<file path="src/rtl/rc4_engine_if.sv">
// S-memory bus for rc4_engine: one 256x8 synchronous RAM with 2-edge read latency.
//   s_address : word address (engine -> memory)
//   s_data    : write data   (engine -> memory)
//   s_wren    : write enable (engine -> memory)
//   s_q       : read data    (memory -> engine), valid two edges after address
interface rc4_engine_if;
  logic [7:0] s_address;
  logic [7:0] s_data;
  logic       s_wren;
  logic [7:0] s_q;

  modport master (output s_address, output s_data, output s_wren, input s_q);
  modport slave  (input s_address, input s_data, input s_wren, output s_q);
endinterface

</file>
<file path="src/rtl/rc4_engine.sv">
// RC4 keystream engine: builds S in an external RAM (INIT), scrambles it with the
// key (KSA, 8 cycles/byte), then emits MSG_LEN keystream bytes (PRGA, 12 cycles/byte).
//   clock, reset_n : clock and asynchronous active-low reset
//   start          : run request, honoured only while idle
//   secret_key     : key, byte 0 in the MSBs; captured at start
//   mem            : S-memory bus (master side); idle fields read 0 for OR-muxing
//   busy           : high whenever not idle
//   done           : one-cycle pulse at run completion
//   ks_valid       : one-cycle strobe per keystream byte
//   ks_byte        : keystream byte, held until the next strobe
//   ks_index       : 0-based index of ks_byte
module rc4_engine #(
  parameter  int unsigned KEY_BYTES = 3,
  parameter  int unsigned MSG_LEN   = 32,
  localparam int unsigned KW        = (MSG_LEN > 1) ? $clog2(MSG_LEN) : 1,
  localparam int unsigned KCW       = (KEY_BYTES > 1) ? $clog2(KEY_BYTES) : 1
) (
  input  logic                   clock,
  input  logic                   reset_n,
  input  logic                   start,
  input  logic [8*KEY_BYTES-1:0] secret_key,
  rc4_engine_if.master           mem,
  output logic                   busy,
  output logic                   done,
  output logic                   ks_valid,
  output logic [7:0]             ks_byte,
  output logic [KW-1:0]          ks_index
);

  typedef enum logic [3:0] {
    ST_IDLE, ST_INIT, ST_RDI, ST_WTI, ST_CAPI, ST_RDJ, ST_WTJ, ST_CAPJ,
    ST_WRI, ST_WRJ, ST_INC, ST_RDK, ST_WTK, ST_OUT, ST_DONE
  } state_e;

  state_e                 state_q, state_d;
  logic                   prga_q, prga_d;
  logic [7:0]             i_q, i_d, j_q, j_d, si_q, si_d, sj_q, sj_d;
  logic [KW-1:0]          k_q, k_d;
  logic [KCW-1:0]         kc_q, kc_d;
  logic [8*KEY_BYTES-1:0] key_q, key_d;
  logic [7:0]             addr_q, addr_d, data_q, data_d;
  logic                   wren_q, wren_d;
  logic                   busy_q, busy_d, done_q, done_d, ksv_q, ksv_d;
  logic [7:0]             ksb_q, ksb_d;
  logic [KW-1:0]          ksi_q, ksi_d;
  logic [7:0]             key_byte;

  // Key byte selected by the wrapping key counter (i mod KEY_BYTES without a divider).
  always_comb begin
    key_byte = '0;
    for (int n = 0; n < KEY_BYTES; n++) begin
      if (kc_q == KCW'(n)) key_byte = key_q[8*(KEY_BYTES-1-n) +: 8];
    end
  end

  // Next state, datapath, and the registered bus/status values for the next cycle.
  always_comb begin
    state_d = state_q;
    prga_d  = prga_q;
    i_d     = i_q;
    j_d     = j_q;
    k_d     = k_q;
    kc_d    = kc_q;
    si_d    = si_q;
    sj_d    = sj_q;
    key_d   = key_q;
    ksb_d   = ksb_q;
    ksi_d   = ksi_q;
    ksv_d   = 1'b0;
    done_d  = 1'b0;
    addr_d  = '0;
    data_d  = '0;
    wren_d  = 1'b0;

    case (state_q)
      ST_IDLE: begin
        if (start) begin
          state_d = ST_INIT;
          prga_d  = 1'b0;
          i_d     = '0;
          j_d     = '0;
          k_d     = '0;
          kc_d    = '0;
          key_d   = secret_key;
        end
      end
      ST_INIT: begin
        if (i_q == 8'd255) begin
          state_d = ST_RDI;
          i_d     = '0;
          j_d     = '0;
          kc_d    = '0;
        end else begin
          i_d = i_q + 8'd1;
        end
      end
      ST_RDI:  state_d = ST_WTI;
      ST_WTI:  state_d = ST_CAPI;
      ST_CAPI: begin
        state_d = ST_RDJ;
        si_d    = mem.s_q;
        j_d     = prga_q ? (j_q + mem.s_q) : (j_q + mem.s_q + key_byte);
      end
      ST_RDJ:  state_d = ST_WTJ;
      ST_WTJ:  state_d = ST_CAPJ;
      ST_CAPJ: begin
        state_d = ST_WRI;
        sj_d    = mem.s_q;
      end
      ST_WRI:  state_d = ST_WRJ;
      ST_WRJ: begin
        if (prga_q) begin
          state_d = ST_RDK;
        end else begin
          kc_d = (kc_q == KCW'(KEY_BYTES - 1)) ? '0 : kc_q + KCW'(1);
          if (i_q == 8'd255) begin
            state_d = ST_INC;
            prga_d  = 1'b1;
            i_d     = '0;
            j_d     = '0;
            k_d     = '0;
          end else begin
            state_d = ST_RDI;
            i_d     = i_q + 8'd1;
          end
        end
      end
      ST_INC: begin
        state_d = ST_RDI;
        i_d     = i_q + 8'd1;
      end
      ST_RDK:  state_d = ST_WTK;
      ST_WTK:  state_d = ST_OUT;
      ST_OUT: begin
        ksb_d = mem.s_q;
        ksi_d = k_q;
        ksv_d = 1'b1;
        if (k_q == KW'(MSG_LEN - 1)) begin
          state_d = ST_DONE;
        end else begin
          state_d = ST_INC;
          k_d     = k_q + KW'(1);
        end
      end
      ST_DONE: state_d = ST_IDLE;
      default: state_d = ST_IDLE;
    endcase

    // Bus fields are driven only in the cycles that use them; all else stays 0.
    case (state_d)
      ST_INIT: begin
        addr_d = i_d;
        data_d = i_d;
        wren_d = 1'b1;
      end
      ST_RDI: addr_d = i_d;
      ST_RDJ: addr_d = j_d;
      ST_WRI: begin
        addr_d = i_d;
        data_d = sj_d;
        wren_d = 1'b1;
      end
      ST_WRJ: begin
        addr_d = j_d;
        data_d = si_d;
        wren_d = 1'b1;
      end
      ST_RDK:  addr_d = si_d + sj_d;
      ST_DONE: done_d = 1'b1;
      default: ;
    endcase

    busy_d = (state_d != ST_IDLE);
  end

  // State and output registers.
  always_ff @(posedge clock or negedge reset_n) begin
    if (!reset_n) begin
      state_q <= ST_IDLE;
      prga_q  <= 1'b0;
      i_q     <= '0;
      j_q     <= '0;
      k_q     <= '0;
      kc_q    <= '0;
      si_q    <= '0;
      sj_q    <= '0;
      key_q   <= '0;
      addr_q  <= '0;
      data_q  <= '0;
      wren_q  <= 1'b0;
      busy_q  <= 1'b0;
      done_q  <= 1'b0;
      ksv_q   <= 1'b0;
      ksb_q   <= '0;
      ksi_q   <= '0;
    end else begin
      state_q <= state_d;
      prga_q  <= prga_d;
      i_q     <= i_d;
      j_q     <= j_d;
      k_q     <= k_d;
      kc_q    <= kc_d;
      si_q    <= si_d;
      sj_q    <= sj_d;
      key_q   <= key_d;
      addr_q  <= addr_d;
      data_q  <= data_d;
      wren_q  <= wren_d;
      busy_q  <= busy_d;
      done_q  <= done_d;
      ksv_q   <= ksv_d;
      ksb_q   <= ksb_d;
      ksi_q   <= ksi_d;
    end
  end

  assign mem.s_address = addr_q;
  assign mem.s_data    = data_q;
  assign mem.s_wren    = wren_q;
  assign busy          = busy_q;
  assign done          = done_q;
  assign ks_valid      = ksv_q;
  assign ks_byte       = ksb_q;
  assign ks_index      = ksi_q;

endmodule

</file>
<file path="src/flat_wrapper.sv">
// flat-port wrapper written by rule: the top's interface ports become plain ports
module rc4_engine_flat 
#(
  parameter  int unsigned KEY_BYTES = 3,
  parameter  int unsigned MSG_LEN   = 32,
  localparam int unsigned KW        = (MSG_LEN > 1) ? $clog2(MSG_LEN) : 1,
  localparam int unsigned KCW       = (KEY_BYTES > 1) ? $clog2(KEY_BYTES) : 1
)
  (clock, reset_n, start, secret_key, busy, done, ks_valid, ks_byte, ks_index, mem_s_address, mem_s_data, mem_s_wren, mem_s_q);
  rc4_engine_if mem_i ();
  input  logic clock;
  input  logic reset_n;
  input  logic start;
  input  logic [8*KEY_BYTES-1:0] secret_key;
  output logic busy;
  output logic done;
  output logic ks_valid;
  output logic [7:0] ks_byte;
  output logic [KW-1:0] ks_index;
  output wire logic [$bits(mem_i.s_address)-1:0] mem_s_address;
  output wire logic [$bits(mem_i.s_data)-1:0] mem_s_data;
  output wire logic [$bits(mem_i.s_wren)-1:0] mem_s_wren;
  input wire logic [$bits(mem_i.s_q)-1:0] mem_s_q;
  assign mem_s_address = mem_i.s_address;
  assign mem_s_data = mem_i.s_data;
  assign mem_s_wren = mem_i.s_wren;
  assign mem_i.s_q = mem_s_q;
  rc4_engine #(.KEY_BYTES(KEY_BYTES), .MSG_LEN(MSG_LEN)) u_core (.clock(clock), .reset_n(reset_n), .start(start), .secret_key(secret_key), .mem(mem_i), .busy(busy), .done(done), .ks_valid(ks_valid), .ks_byte(ks_byte), .ks_index(ks_index));
endmodule
</file>
<file path="config.mk">
export PLATFORM = asap7
export DESIGN_NAME = rc4_engine_flat
export DESIGN_NICKNAME = d
export VERILOG_FILES = /design/src/rtl/rc4_engine_if.sv /design/src/rtl/rc4_engine.sv /design/src/flat_wrapper.sv
export SDC_FILE = /design/constraint.sdc
export NUM_CORES = 1
export LEC_CHECK = 0
export ABC_AREA = 1
export BUFFER_PORTS_ARGS = -buffer_cell BUFx2_ASAP7_75t_R
export CAP_MARGIN = 20
export CORE_MARGIN = 1.5
export CORE_UTILIZATION = 55
export CORNER = TC
export CTS_BUF_LIST = BUFx8_ASAP7_75t_R
export DETAILED_ROUTE_END_ITERATION = 10
export GPL_TIMING_DRIVEN = 0
export PLACE_DENSITY = 0.81
export SLEW_MARGIN = 20
export SYNTH_ARGS = -nofsm -noshare
export SYNTH_HDL_FRONTEND = slang
export SYNTH_SLANG_ARGS = --single-unit
</file>
<file path="constraint.sdc">
# times in ps, capacitances in fF
create_clock -name clock -period 980 [get_ports clock]
set_clock_uncertainty 20 [all_clocks]
set_input_delay 49 -clock clock [delete_from_list [all_inputs] [get_ports clock]]
set_output_delay 49 -clock clock [all_outputs]
set_load 1 [all_outputs]
</file>
After elaboration in Yosys (flattened, before gate mapping)
Index checks and enable logic that the tools add are counted.
{ "classes": {"add_sub_neg": 6, "mul": 0, "n_div": 0, "order_cmp": 0, "eq_ne": 29, "shifts": 0, "muxes": 39, "bitwise_logic": 0, "n_reduce_logical": 13} }
{ "ops": {"columns": ["op", "count"], "rows": [
  ["two-way mux 8 bit", 12],
  ["one-hot mux 8 bit (4 select lines)", 2],
  ["one-hot mux 4 bit (14 select lines)", 1],
  ["one-hot mux 8 bit (3 select lines)", 2],
  ["== test 4 bit (second input constant)", 10],
  ["adder 8 bit", 3],
  ["== test 4 x 3 -> 1 bit (second input constant)", 5],
  ["two-way mux 5 bit", 4],
  ["two-way mux 4 bit", 4],
  ["one-hot mux 5 bit (3 select lines)", 1],
  ["== test 4 x 2 -> 1 bit (second input constant)", 3],
  ["adder 8 x 1 -> 8 bit (second input constant)", 1],
  ["== test 4 x 1 -> 1 bit (second input constant)", 2],
  ["== test 8 bit (second input constant)", 1],
  ["two-way mux 2 bit", 4],
  ["two-way mux 1 bit", 6],
  ["inequality test 2 bit (second input constant)", 3],
  ["one-hot mux 2 bit (3 select lines)", 1],
  ["nonzero test 3 bit", 2],
  ["OR reduction 3 bit", 2],
  ["adder 5 x 1 -> 5 bit (second input constant)", 1],
  ["== test 5 bit (second input constant)", 1],
  ["AND reduction 5 bit", 1],
  ["logical NOT 4 bit", 1],
  ["12 further kinds", 14]
]} }
{ "word_totals": {"ff_bits": 101, "latch_bits": 0, "ramBits": 0, "romBits": 0, "input_bits": 35, "output_inout_bits": 33, "word_cells": 104, "memories": 0} }

Longest topological paths before layout
Gate-level depths: netlist (run 1).
{ "logic_depth": {"word_depth": 8, "depth_mapped": 19, "mapped_depth_nobuf": 19} }

Worst setup path after synthesis (run 1)
No wires, ideal clock.
{ "synth_timing": {"path_kind": "reg-to-reg", "start": "register u_core.state_q[1]", "end": "register u_core.addr_q[7] (netlist: u_core.mem.s_address[7])", "setup_time_ps": 23.8, "arrival_ps": 505.8, "t_required_ps": 936.2, "slack_ps": 430.4, "stages_incl_launch_ff": 20, "path_buffers": 1, "synth_period_minus_slack_ps": 549.6, "path_cell_list": "DFFASRHQNx1 > AND2x2 > BUFx2 > AND2x6 > INVx1 > OA21x2 > INVx1 > NAND2x1 > AO21x1 > AOI21x1 > FAx1 > INVx1 > FAx1 > INVx1 > FAx1 > FAx1 > XOR2x2 > XOR2x2 > AOI22x1 > NAND2x1"} }
{ "synth_between": {"elab_cells_between_ends": 31, "classes_between": "1 x add/sub; 19 x eq/ne; 8 x mux; 3 x reduce/logical"} }
{ "synth_lines": {"columns": ["item", "line_no", "rtl"], "rows": [
  ["start: declaration", "rc4_engine.sv:35", "state_e state_q, state_d;"],
  ["start signal: assignment", "rc4_engine.sv:197", "state_q <= state_d;"],
  ["== test 4 x 3 -> 1 bit", "rc4_engine.sv:75", "case (state_q)"],
  ["two-way mux 8 bit", "rc4_engine.sv:75", null],
  ["net u_core.si_d[0]", "rc4_engine.sv:37", "logic [7:0] i_q, i_d, j_q, j_d, si_q, si_d, sj_q, sj_d;"],
  ["adder 8 bit", "rc4_engine.sv:168", "ST_RDK: addr_d = si_d + sj_d;"],
  ["one-hot mux 8 bit (3 select lines)", "rc4_engine.sv:150", "case (state_d)"],
  ["net u_core.addr_d[7]", "rc4_engine.sv:41", "logic [7:0] addr_q, addr_d, data_q, data_d;"],
  ["end signal: assignment", "rc4_engine.sv:206", "addr_q <= addr_d;"],
  ["end: declaration", "rc4_engine.sv:41", null]
]} }
The timed path passes the listed nets, and every way through them passes these cells.
A chain may end at the register's enable or synchronous reset.

Worst setup path in the final report (run 1)
Same ends and word-level chain as after synthesis.

==> results.md, run 1 <==
- Most frequent cells in the layout: 132 x INVx1, 109 x BUFx2, 101 x DFFASRHQNx1, 101 x TIEHIx1, 77 x NOR2x1
- Gp weighted congestion: ~0.56
- Worst-path clk slew: around 20 ps
- Net Sw Frac: 0.311
- # resized after CTS: 0
- Core Area: about 160 sq um
- Initial DRT Pass Iterations: 4
- Max Cap Violations: 0
- Finished Cell Area: between 100 and 150 sq um
- Die span in x: roughly 16 microns
- Max Slew Vio Count: 0
- DRC: 0
- Vias: 6406
- Final Cycle Share: 0.640
- Clock power share: 0.408
- Num CTS Buffers: 9
- Ant diodes: 0
- Startpoint Class: flip-flop
- Detailed placement HPWL: about 1400 microns
- Synth Cell Area: slightly above 90 sq um
- TritonCTS clock tree: built
- Net Sw Power: slightly above 0.00006 W
- Die Span Y: between 15 and 20 microns
- M3 Resource Use GR: 0.179
- Share of flip-flops with an asynchronous set or reset: 1.00
- Yosys reg bits: approximately 100
- M4 Use GR: 0.0231
- DR vias/cell: roughly 6.5
- Critical Path Sink Type: flip-flop
- Largest net degree at the start of global routing: 44
- Share of the synthesized area in the top cell type: 0.421
- Top cells by area, synth: DFFASRHQNx1 42%, NOR2x1 7.4%, AO21x1 6.6%, INVx1 6.2%, OAI21x1 3.7%
- Die area: roughly 250 sq um
- Post-route ant nets: 0
- Longest Clk Path Bufs: 2
- Area leader, netlist: DFFASRHQNx1
- Synth cell types: 44
- WL/cell: around 1.8 microns
- Final setup TNS: 0 ps
- Final min period: around 630 ps
- H-tree levels: 3
- M2 wire length: 658 microns
- Sequential share of power: 0.461
- Filler instances: 865
- Arr. time, crit path: around 640 ps
- Clock sink total: a little over 100
- Hold Violations, Final: 0
- # rows: 47
- M2 Resource Use GR: 0.212
- Vias in the first global route: ~5900
- Unrepaired setup endpoints after global routing: no
- Worst-Skew Late Latency: approximately 56 ps
- Most common cell after layout, fill and taps aside: INVx1
- Comb pwr share: 0.131
- Power Density: 1810 nW/um^2
- Worst-Margin Slew: 175 ps
- Fin nets: 933
- Seq/Total Area, Yosys: 0.421
- Status: completed
- Area growth syn-to-layout: 19.0%
- Slew headroom: 0.452
- Initial Utilization: 0.560
- Gr usage total: 0.0892
- M4 routed WL: 190 microns
- IO Pins: 68
- Post-Syn Area per Cell: 0.133 sq um
- Setup violators final: 0
- Static Leak: a little over 90 nW
- Dpl cell area: 104 sq um
- Routed WL: between 1500 and 2000 microns
- Synth Flop Type: DFFASRHQNx1
- Critical path class: reg -> reg
- IO Port Bufs: 66
- DR iter-0 viols: just under 200
- Routed length on M3: 868 microns
- Req. time, crit path: between 900 and 1000 ps
- Share of layout cells above drive strength 1: 0.245
- Peak VDD IR: a little under 0.001 V
- Busiest grt layer: M2
- Root Driver: BUFx8
- Achievable Freq: between 1500 and 2000 MHz
- Power Internal: roughly 0.00013 W
- Maximum net fanout on the critical path: 10
- Total gr overflow: 0
- Synth warnings: 1
- First-pass GRT wire length: between 2000 and 3000 microns
- Post-Syn Instances: roughly 680
- Hold crit path type: in -> async
==> power groups by stage <==
stage	clock network, W	registers, W	logic (W)
global route	0.0000844	0.0000900	0.0000270
floorplan	0	0.0000928	0.0000162
global placement	0	0.0000931	0.0000226
detailed placement	0	0.0000927	0.0000237
CTS	0.0000809	0.0000901	0.0000255
finish	0.0000799	0.0000901	0.0000257
==> through the flow <==
step	hold slack (ps)	utilization	power [W]	instances	setup WS (ps)
after floorplan	7.84	-	0.000109	784	430
after global placement	41.2	0.634	0.000116	944	368
after detailed placement	41.0	0.639	0.000116	946	362
after CTS	0.638	0.666	0.000197	988	363
after global routing	1.81	0.667	0.000201	989	339
final	4.00	0.667	0.000196	989	353
==> worst paths after layout <==
| path | startpoint | endpoint | slack [ps] | cells after the start |
|---|---|---|---|---|
| setup / recovery | u_core.state_q[1] | u_core.mem.s_address[7] | 353 | 19 |
| hold reg to reg | u_core.i_q[7] | u_core.i_q[7] | 42 | 1 |
| min in group clock | secret_key[14] | u_core.key_q[14] | 8 | 3 |
| setup reg to reg | u_core.state_q[1] | u_core.mem.s_address[7] | 353 | 19 |
| max in group asynchronous | reset_n | u_core.key_q[21] | 868 | 4 |
| hold / removal | reset_n | u_core.ks_byte[4] | 4 | 3 |
==> repair_timing <==
| action | CTS | global route |
|---|---|---|
| hold buffers | 26 | 1 |
| setup buffers | 0 | 0 |
| endpoints found under the hold margin | 50 | 1 |
==> Yosys cell counts (8+ instances only) <==
master         n
AND3x1        35
NAND2x1       37
INVx1        130
DFFASRHQNx1  101
FAx1           8
OR3x1         19
OA21x2        16
AO21x1        69
BUFx2         17
XOR2x2        12
OAI21x1       29
NOR2x1        77
AO221x1       12
AOI21x1       26
AND2x2        23
==> area by class of cell <==
cell class / instances / area [sq um] / share of cell area
Timing Repair Buffer: 95 / 7.57 / 0.0699
Clock buffer: 9 / 1.57 / 0.0145
Multi-Input combinational cell: 421 / 44.5 / 0.411
Inverter: 138 / 6.18 / 0.0571
Buffer: 23 / 1.97 / 0.0182
Tap cell: 94 / 2.74 / 0.0253
Clock inverter: 7 / 1.05 / 0.00969
Tie cell: 101 / 4.42 / 0.0408
Sequential cell: 101 / 38.3 / 0.353
==> metal layers <==
| metal | vias up | share of wire |
|---|---|---|
| M5 | 0 | 0.032 |
| M4 | 52 | 0.11 |
| M2 | 3485 | 0.37 |
| M6 | 0 | 0 |
| M3 | 396 | 0.49 |
| M7 | - | 0 |
| M1 | 2473 | - |
==> flip-flops by register name (all words and copies together), names as in the netlist <==
name	cells
u_core.busy	1
u_core.done	1
u_core.i_q	8
u_core.j_q	8
u_core.k_q	5
u_core.kc_q	2
u_core.key_q	24
u_core.ks_byte	8
u_core.ks_index	5
u_core.ks_valid	1
u_core.mem.s_address	8
u_core.mem.s_data	8
u_core.mem.s_wren	1
u_core.prga_q	1
u_core.si_q	8
u_core.sj_q	8
u_core.state_q	4
==> logic make-up (layout without fill, tap and decap cells) <==
logic type	count (synthesis)	after routing	share of synthesized area
other	1	101	0.000481
AOI/OAI and AO/OA	173	173	0.206
adders and majority gates	9	9	0.0194
and+or+nand+nor	219	219	0.228
buffers and inverters	161	272	0.0896
DFF	101	101	0.421
xor gates and xnor gates	20	20	0.0356
==> critical path, stage by stage, from the launching register on <==
cell         delay [ps]
DFFASRHQNx1          80
AND2x2               34
BUFx2                32
AND2x6               38
INVx1                27
OA21x2               32
INVx1                15
NAND2x1              27
AO21x1               24
AOI21x1              14
FAx1                 23
INVx1                17
FAx1                 29
INVx1                20
FAx1                 34
FAx1                 34
XOR2x2               34
XOR2x2               33
AOI22x1              12
NAND2x1              21
(Power assumes the default switching activity.)
==> run 2: changes to the inputs <==
- ABC_AREA: 1 -> 0
- PLACE_DENSITY: 0.81 -> 0.84
- clock period: 980 -> 540 ps (I/O delays scaled with it)
==> results.md, run 2 <==
- Worst-path clk slew: 21 ps (was 19 ps)
- IO Port Bufs: 66 (unchanged)
- Unrepaired setup endpoints after global routing: yes (was no)
- M2 wire length: 611 microns (was 658 microns)
- Share of flip-flops with an asynchronous set or reset: 1.00 (unchanged)
- Routed WL: 1800 microns (was 1770 microns)
- Worst setup path startpoint: u_core.j_q[0] (was u_core.state_q[1])
- Finished Cell Area: 111 sq um (was 108 sq um)
- Initial Utilization: 0.561 (was 0.560)
- Clock power share: 0.241 (was 0.408)
- Die span in x: 15.7 microns (was 15.9 microns)
- Beginning of the worst hold path: secret_key[15]
- Die Span Y: 15.7 microns (was 15.9 microns)
- Hold crit path type: in -> reg (was in -> async)
- DR iter-0 viols: 149 (was 197)
- Comb pwr share: 0.404 (was 0.131)
- Most common cell after layout, fill and taps aside: BUFx2 (was INVx1)
- M4 routed WL: 203 microns (was 190 microns)
- Synth Flop Type: DFFASRHQNx1 (unchanged)
- XOR/XNOR Fraction of Synth Area: 0.0604 (was 0.0356)
- Achievable Freq: 1860 MHz (was 1590 MHz)
- IO Pins: 68 (unchanged)
- Net Sw Power: 0.000226 W (was 0.0000608 W)
- Filler instances: 718 (was 865)
- Share of the synthesized area in the top cell type: 0.435 (was 0.421)
- Area leader, netlist: DFFASRHQNx1 (unchanged)
- Clock sink total: 101 (unchanged)
- Total gr overflow: 0 (unchanged)
- DRC: 0 (unchanged)
- Final Total Pwr: 0.000669 W (was 0.000196 W)
- Hold Path Depth: 4
- Hold Violations, Final: 0 (unchanged)
- Most frequent cells in the layout: 148 x BUFx2, 101 x DFFASRHQNx1, 101 x TIEHIx1 (was 132 x INVx1, 109 x BUFx2, 101 x DFFASRHQNx1, 101 x TIEHIx1, 77 x NOR2x1)
- Worst-Skew Late Latency: 58 ps (was 56 ps)
- Gp weighted congestion: 0.578 (was 0.560)
- Yosys reg bits: 101 (unchanged)
- Dpl cell area: 101 sq um (was 104 sq um)
- Adder-Cell Fraction of Synth Area: 0.0304 (was 0.0194)
- Vias: 6595 (was 6406)
- Routed length on M3: 921 microns (was 868 microns)
- Root Driver: BUFx8 (unchanged)
- First-pass GRT wire length: 2930 microns (was 2850 microns)
- Setup violators final: 0 (unchanged)
- Longest Clk Path Bufs: 2 (unchanged)
- Sequential share of power: 0.355 (was 0.461)
- Critical Path Sink Type: flip-flop (unchanged)
- Slew headroom: 0.762 (was 0.452)
- Top cells by area, synth: DFFASRHQNx1 43%, AO21x1 5.6%, OA21x2 5.2%, INVx1 4.1%, NAND2x1 3.9% (was DFFASRHQNx1 42%, NOR2x1 7.4%, AO21x1 6.6%, INVx1 6.2%, OAI21x1 3.7%)
- Largest net degree at the start of global routing: 50 (was 44)
- Share of layout cells above drive strength 1: 0.428 (was 0.245)
- Largest family of logic cells by synthesized area: compound AO/OA/AOI/OAI gates (was simple AND/OR/NAND/NOR gates)
- Hold WS: 1.98 ps (was 4.00 ps)
- Most frequent cell after synthesis: DFFASRHQNx1 (was INVx1)
- Detailed placement HPWL: 1320 microns (was 1410 microns)
- Synth warnings: 1 (unchanged)
- Vias in the first global route: 6154 (was 5875)
- Die area: 245 sq um (was 252 sq um)
- Synth cell types: 42 (was 44)
- Largest register FFs: 24 (unchanged)
- TritonCTS clock tree: built (unchanged)
- WHS Endpoint: u_core.key_q[15]
- Synth Cell Area: 88.1 sq um (was 91.0 sq um)
- Critical R2R Capture: u_core.mem.s_address[5] (was u_core.mem.s_address[7])
- Top Layer Used: M5 (unchanged)
- Post-Syn Area per Cell: 0.143 sq um (was 0.133 sq um)
- Ant diodes: 0 (unchanged)
- Post-route ant nets: 0 (unchanged)
- Final Cycle Share: 0.997 (was 0.640)
- Power Density: 6010 nW/um^2 (was 1810 nW/um^2)
- Arr. time, crit path: 558 ps (was 643 ps)
- Post-Syn Instances: 617 (was 684)
- Post-synthesis compound-gate area fraction: 0.222 (was 0.206)
- Maximum net fanout on the critical path: 3 (was 10)
- Max Slew Vio Count: 0 (unchanged)
- DR vias/cell: 6.75 (was 6.48)
- Initial DRT Pass Iterations: 4 (unchanged)
- Critical path class: reg -> reg (unchanged)
- # rows: 46 (was 47)
- Final min period: 539 ps (was 627 ps)
- Area growth syn-to-layout: 26.3% (was 19.0%)
- Seq/Total Area, Yosys: 0.435 (was 0.421)
- Net Sw Frac: 0.338 (was 0.311)
- Fin nets: 923 (was 933)
- Status: completed (unchanged)
- Worst-Margin Slew: 76.2 ps (was 175 ps)
- Peak VDD IR: 0.00232 V (was 0.000982 V)
- Startpoint Class: flip-flop (unchanged)
- Gr usage total: 0.0901 (was 0.0892)
- Req. time, crit path: 560 ps (was 996 ps)
- Simple-gate portion of the synthesized area: 0.174 (was 0.228)
- Max Cap Violations: 0 (unchanged)
- Biggest register: u_core.key_q (unchanged)
- H-tree levels: 3 (unchanged)
- Power Internal: 0.000443 W (was 0.000135 W)
- Top cells by count, synth: 101 x DFFASRHQNx1, 83 x INVx1, 56 x AO21x1 (was 130 x INVx1, 101 x DFFASRHQNx1, 77 x NOR2x1)
- Reg2Reg Depth: 16 (was 19)
- RR Startpoint: u_core.j_q[0] (was u_core.state_q[1])
- WL/cell: 1.84 microns (was 1.79 microns)
- Num CTS Buffers: 9 (unchanged)
- Core Area: 157 sq um (was 162 sq um)
- R2R Setup Slk: 1 ps (was 353 ps)
- Static Leak: 90.8 nW (was 91.7 nW)
## run 2: repair_timing
action	in CTS	in global routing
endpoints found under the setup margin	6	4
resized for setup	10	3
pin swaps	10	13
setup buffers	17	12
cloned	0	0
endpoints found under the hold margin	145	1
hold buffers	58	1
## run 2: area by class of cell
type	count	area [sq um]	share of cell area
clock buffers	11	1.92	0.0173
repair buffers	156	12.5	0.113
multi-input cells	389	43.1	0.387
tie cells	101	4.42	0.0397
well taps	92	2.68	0.0241
clock inverters	5	1.20	0.0107
inverters	87	3.88	0.0349
flip-flops and latches	101	38.3	0.344
plain buffers	35	3.24	0.0291
## run 2: worst max path at each step
stage                                    endpoint  cells past startpoint  slack [ps]
after CTS                 u_core.mem.s_address[5]                     16        -0.7
after global routing      u_core.mem.s_address[5]                     16         -12
final                     u_core.mem.s_address[5]                     16           1
after global placement    u_core.mem.s_address[5]                     14         -35
after floorplan           u_core.mem.s_address[5]                     14          -7
after detailed placement  u_core.mem.s_address[5]                     14         -41
## run 2: power by group through the flow
stage / Sequential [W] / Clock (W) / Combinational (W)
floorplan: 0.000238 / 0 / 0.000210
global placement: 0.000241 / 0 / 0.000250
detailed placement: 0.000242 / 0 / 0.000256
CTS: 0.000237 / 0.000162 / 0.000267
global route: 0.000239 / 0.000168 / 0.000284
finish: 0.000237 / 0.000161 / 0.000270
## run 2: worst max-delay path, cell delays in order (launching register included)
cell and delay [ps]:
DFFASRHQNx1 62, INVx1 16, AND2x2 26, FAx1 34, XNOR2x1 33, XNOR2x2 41
OA21x2 19, OR4x1 38, AND2x2 26, FAx1 29, INVx1 14, OA21x2 28
XOR2x2 33, AND2x2 20, XNOR2x2 35, OAI22x1 18, AO222x2 29
## run 2: stage by stage
step,worst slack (ps),TNS [ps],utilization,std cells
final,1.49,0,0.709,977
after global routing,-11.9,-36.0,0.709,977
after CTS,-0.745,-0.745,0.700,964
after detailed placement,-41.2,-168,0.643,877
after global placement,-34.8,-129,0.638,875
after floorplan,-6.97,-19.9,-,717
## run 2: per-layer routing
metal	up-vias	track usage
M7	-	0
M6	0	0
M5	0	0.0229
M4	62	0.0234
M3	457	0.190
M2	3601	0.200
M1	2475	-
## run 2: cell families (layout without fill, tap and decap cells)
group                    Yosys count  in the layout
AO/OA/AOI/OAI                    170            170
XOR/XNOR                          33             33
adder cells (fa/ha/maj)           16             16
buffers and inverters            126            294
flip-flops                       101            101
other                              1            101
AND/OR/NAND/NOR                  170            170
==> run 3: changes to the inputs <==
- CORE_UTILIZATION: 55 -> 40
- PLACE_DENSITY: 0.84 -> 0.66
==> results.md, run 3 (synthesis results as in run 2) <==
- DR iter-0 viols: 155 (was 149)
- Hold crit path type: in -> reg (unchanged)
- Unrepaired setup endpoints after global routing: yes (unchanged)
- Hold Violations, Final: 0 (unchanged)
- M4 routed WL: 135 microns (was 203 microns)
- Root Driver: BUFx8 (unchanged)
- WL/cell: 1.80 microns (was 1.84 microns)
- DR vias/cell: 6.50 (was 6.75)
- H-tree levels: 3 (unchanged)
- Net Sw Power: 0.000224 W (was 0.000226 W)
- Most common cell after layout, fill and taps aside: BUFx2 (unchanged)
- Setup violators final: 2 (was 0)
- IO Pins: 68 (unchanged)
- Vias in the first global route: 5867 (was 6154)
- Sequential share of power: 0.359 (was 0.355)
- Slowest Stage Delay on Critical Path: 78 ps (was 62 ps)
- Dpl cell area: 101 sq um (about the same)
- Num CTS Buffers: 9 (unchanged)
- Routed length on M3: 883 microns (was 921 microns)
- Max Cap Violations: 0 (unchanged)
- Routed WL: 1780 microns (was 1800 microns)
- Die area: 318 sq um (was 245 sq um)
- Static Leak: 89.6 nW (was 90.8 nW)
- Power Internal: 0.000436 W (was 0.000443 W)
- Longest Clk Path Bufs: 2 (unchanged)
- # placed instances: 893 (was 877)
- Gr usage total: 0.0685 (was 0.0901)
- Ant diodes: 0 (unchanged)
- Non-filler cells, final: 990 (was 977)
- Fin worst setup slack: -4.90 ps (was 1.49 ps)
- Achievable Freq: 1840 MHz (was 1860 MHz)
- Share of layout cells above drive strength 1: 0.426 (was 0.428)
- Vias: 6431 (was 6595)
- Final Total Pwr: 0.000660 W (was 0.000669 W)
- Failing checks: negative setup slack
- Max Slew Vio Count: 0 (unchanged)
- Die span in x: 17.8 microns (was 15.7 microns)
- Final min period: 545 ps (was 539 ps)
- Gp weighted congestion: 0.566 (was 0.578)
- Biggest register: u_core.key_q (unchanged)
- Fin nets: 920 (was 923)
- Core Area: 216 sq um (was 157 sq um)
- Peak VDD IR: 0.00212 V (was 0.00232 V)
- First-pass GRT wire length: 2890 microns (was 2930 microns)
- TritonCTS clock tree: built (unchanged)
- Final Util: 0.514 (was 0.709)
- Worst-Skew Late Latency: 57 ps (was 58 ps)
- Arr. time, crit path: 574 ps (was 558 ps)
- Worst-path clk slew: 21 ps (about the same)
- Final Cycle Share: 1.01 (was 0.997)
- M2 wire length: 702 microns (was 611 microns)
- Slew headroom: 0.745 (was 0.762)
- Critical path class: reg -> reg (unchanged)
- Clock power share: 0.236 (was 0.241)
- Total gr overflow: 0 (unchanged)
- Finished Cell Area: 111 sq um (about the same)
- Critical Path Sink Type: flip-flop (unchanged)
- # rows: 54 (was 46)
- Crit path top cell by count: FAx1 (was AND2x2)
- CP cell instances: BUFx6f -> OR4x1 -> BUFx6f -> BUFx3 -> NAND2x1 -> OA21x2 -> BUFx2 -> MAJx2 -> FAx1 -> INVx1 -> FAx1 -> INVx1 -> FAx1 -> FAx1 -> XNOR2x2 -> AO22x1 -> AO221x2 (was INVx1 -> AND2x2 -> FAx1 -> XNOR2x1 -> XNOR2x2 -> OA21x2 -> OR4x1 -> AND2x2 -> FAx1 -> INVx1 -> OA21x2 -> XOR2x2 -> AND2x2 -> XNOR2x2 -> OAI22x1 -> AO222x2)
- Setup WS pre-CTS: -47.7 ps (was -41.2 ps)
- Worst-Margin Slew: 81.7 ps (was 76.2 ps)
- Largest net degree at the start of global routing: 47 (was 50)
- Initial Utilization: 0.408 (was 0.561)
- Power Density: 5950 nW/um^2 (was 6010 nW/um^2)
- Maximum net fanout on the critical path: 6 (was 3)
- Die Span Y: 17.8 microns (was 15.7 microns)
- CP max-delay cell: DFFASRHQNx1 (unchanged)
- Filler instances: 1152 (was 718)
- Net Sw Frac: 0.339 (was 0.338)
- Largest register FFs: 24 (unchanged)
- Comb pwr share: 0.405 (was 0.404)
- IO Port Bufs: 66 (unchanged)
- Post-route ant nets: 0 (unchanged)
- Status: finished, violations left (was completed)
- DRC: 0 (unchanged)
- Most frequent cells in the layout: 150 x BUFx2, 101 x DFFASRHQNx1, 101 x TIEHIx1 (was 148 x BUFx2, 101 x DFFASRHQNx1, 101 x TIEHIx1)
- Startpoint Class: flip-flop (unchanged)
- Area growth syn-to-layout: 25.8% (was 26.3%)
- Initial DRT Pass Iterations: 4 (unchanged)
- Clock sink total: 101 (unchanged)
- Req. time, crit path: 569 ps (was 560 ps)
- Detailed placement HPWL: 1340 microns (was 1320 microns)
-- run 3: layer usage --
layer  vias up  global-route usage  part of all wire
M1        2469                   -                 -
M2        3599               0.160              0.39
M3         311               0.138              0.50
M4          52              0.0159             0.076
M5           0              0.0208             0.034
M6           0                   0                 0
M7           -                   0                 0
-- run 3: metrics by stage --
stage          hold WS (ps)  setup TNS, ps
2_1_floorplan         -14.2          -19.9
3_3_place_gp           31.6           -188
3_5_place_dp           19.6           -202
4_1_cts              0.0414          -12.6
5_1_grt                1.28          -43.1
6_report               2.92          -6.82
-- run 3: worst max-delay path: cells and delay by family, from the launching register on --
family | cells | cell delay, ps
simple gates | 2 | 51
compound gates | 3 | 86
xor+xnor | 1 | 43
buf+inv | 6 | 129
fa+ha+maj | 5 | 127
flops | 1 | 78
-- run 3: timing repair --
item / CTS / global route
hold buffers: 59 / 1
resized for setup: 12 / 0
hold endpoints to repair: 104 / 1
pin swaps: 10 / 7
setup buffers: 21 / 3
endpoints found under the setup margin: 6 / 4
-- run 3: layout make-up --
class / count / area [sq um] / share of cell area
buffer: 36 / 3.31 / 0.0299
inverter: 87 / 3.88 / 0.0350
multi-input combinational: 389 / 43.1 / 0.389
timing repair buffer: 152 / 12.1 / 0.109
tie: 101 / 4.42 / 0.0399
clock inverter: 6 / 0.846 / 0.00763
clock buffer: 10 / 1.75 / 0.0158
sequential: 101 / 38.3 / 0.346
tap: 108 / 3.15 / 0.0284
-- run 3: path summary, 6_finish.rpt --
check                           depth (start not counted)                      end  slack [ps]          startpoint
min in group asynchronous                               5         u_core.key_q[19]          16             reset_n
worst max-delay path                                   17  u_core.mem.s_address[7]          -5   u_core.state_q[2]
worst min-delay path                                    4         u_core.key_q[15]           3      secret_key[15]
worst max register to register                         17  u_core.mem.s_address[7]          -5   u_core.state_q[2]
worst min register to register                          1       u_core.ks_index[0]          39  u_core.ks_index[0]
max in group asynchronous                               5         u_core.key_q[10]         439             reset_n
-- run 3: power groups by stage --
stage	Clock [W]	Sequential, W	Combinational [W]
6_report	0.000156	0.000237	0.000267
3_3_place_gp	0	0.000242	0.000253
2_1_floorplan	0	0.000238	0.000210
4_1_cts	0.000158	0.000237	0.000267
5_1_grt	0.000164	0.000239	0.000281
3_5_place_dp	0	0.000242	0.000256
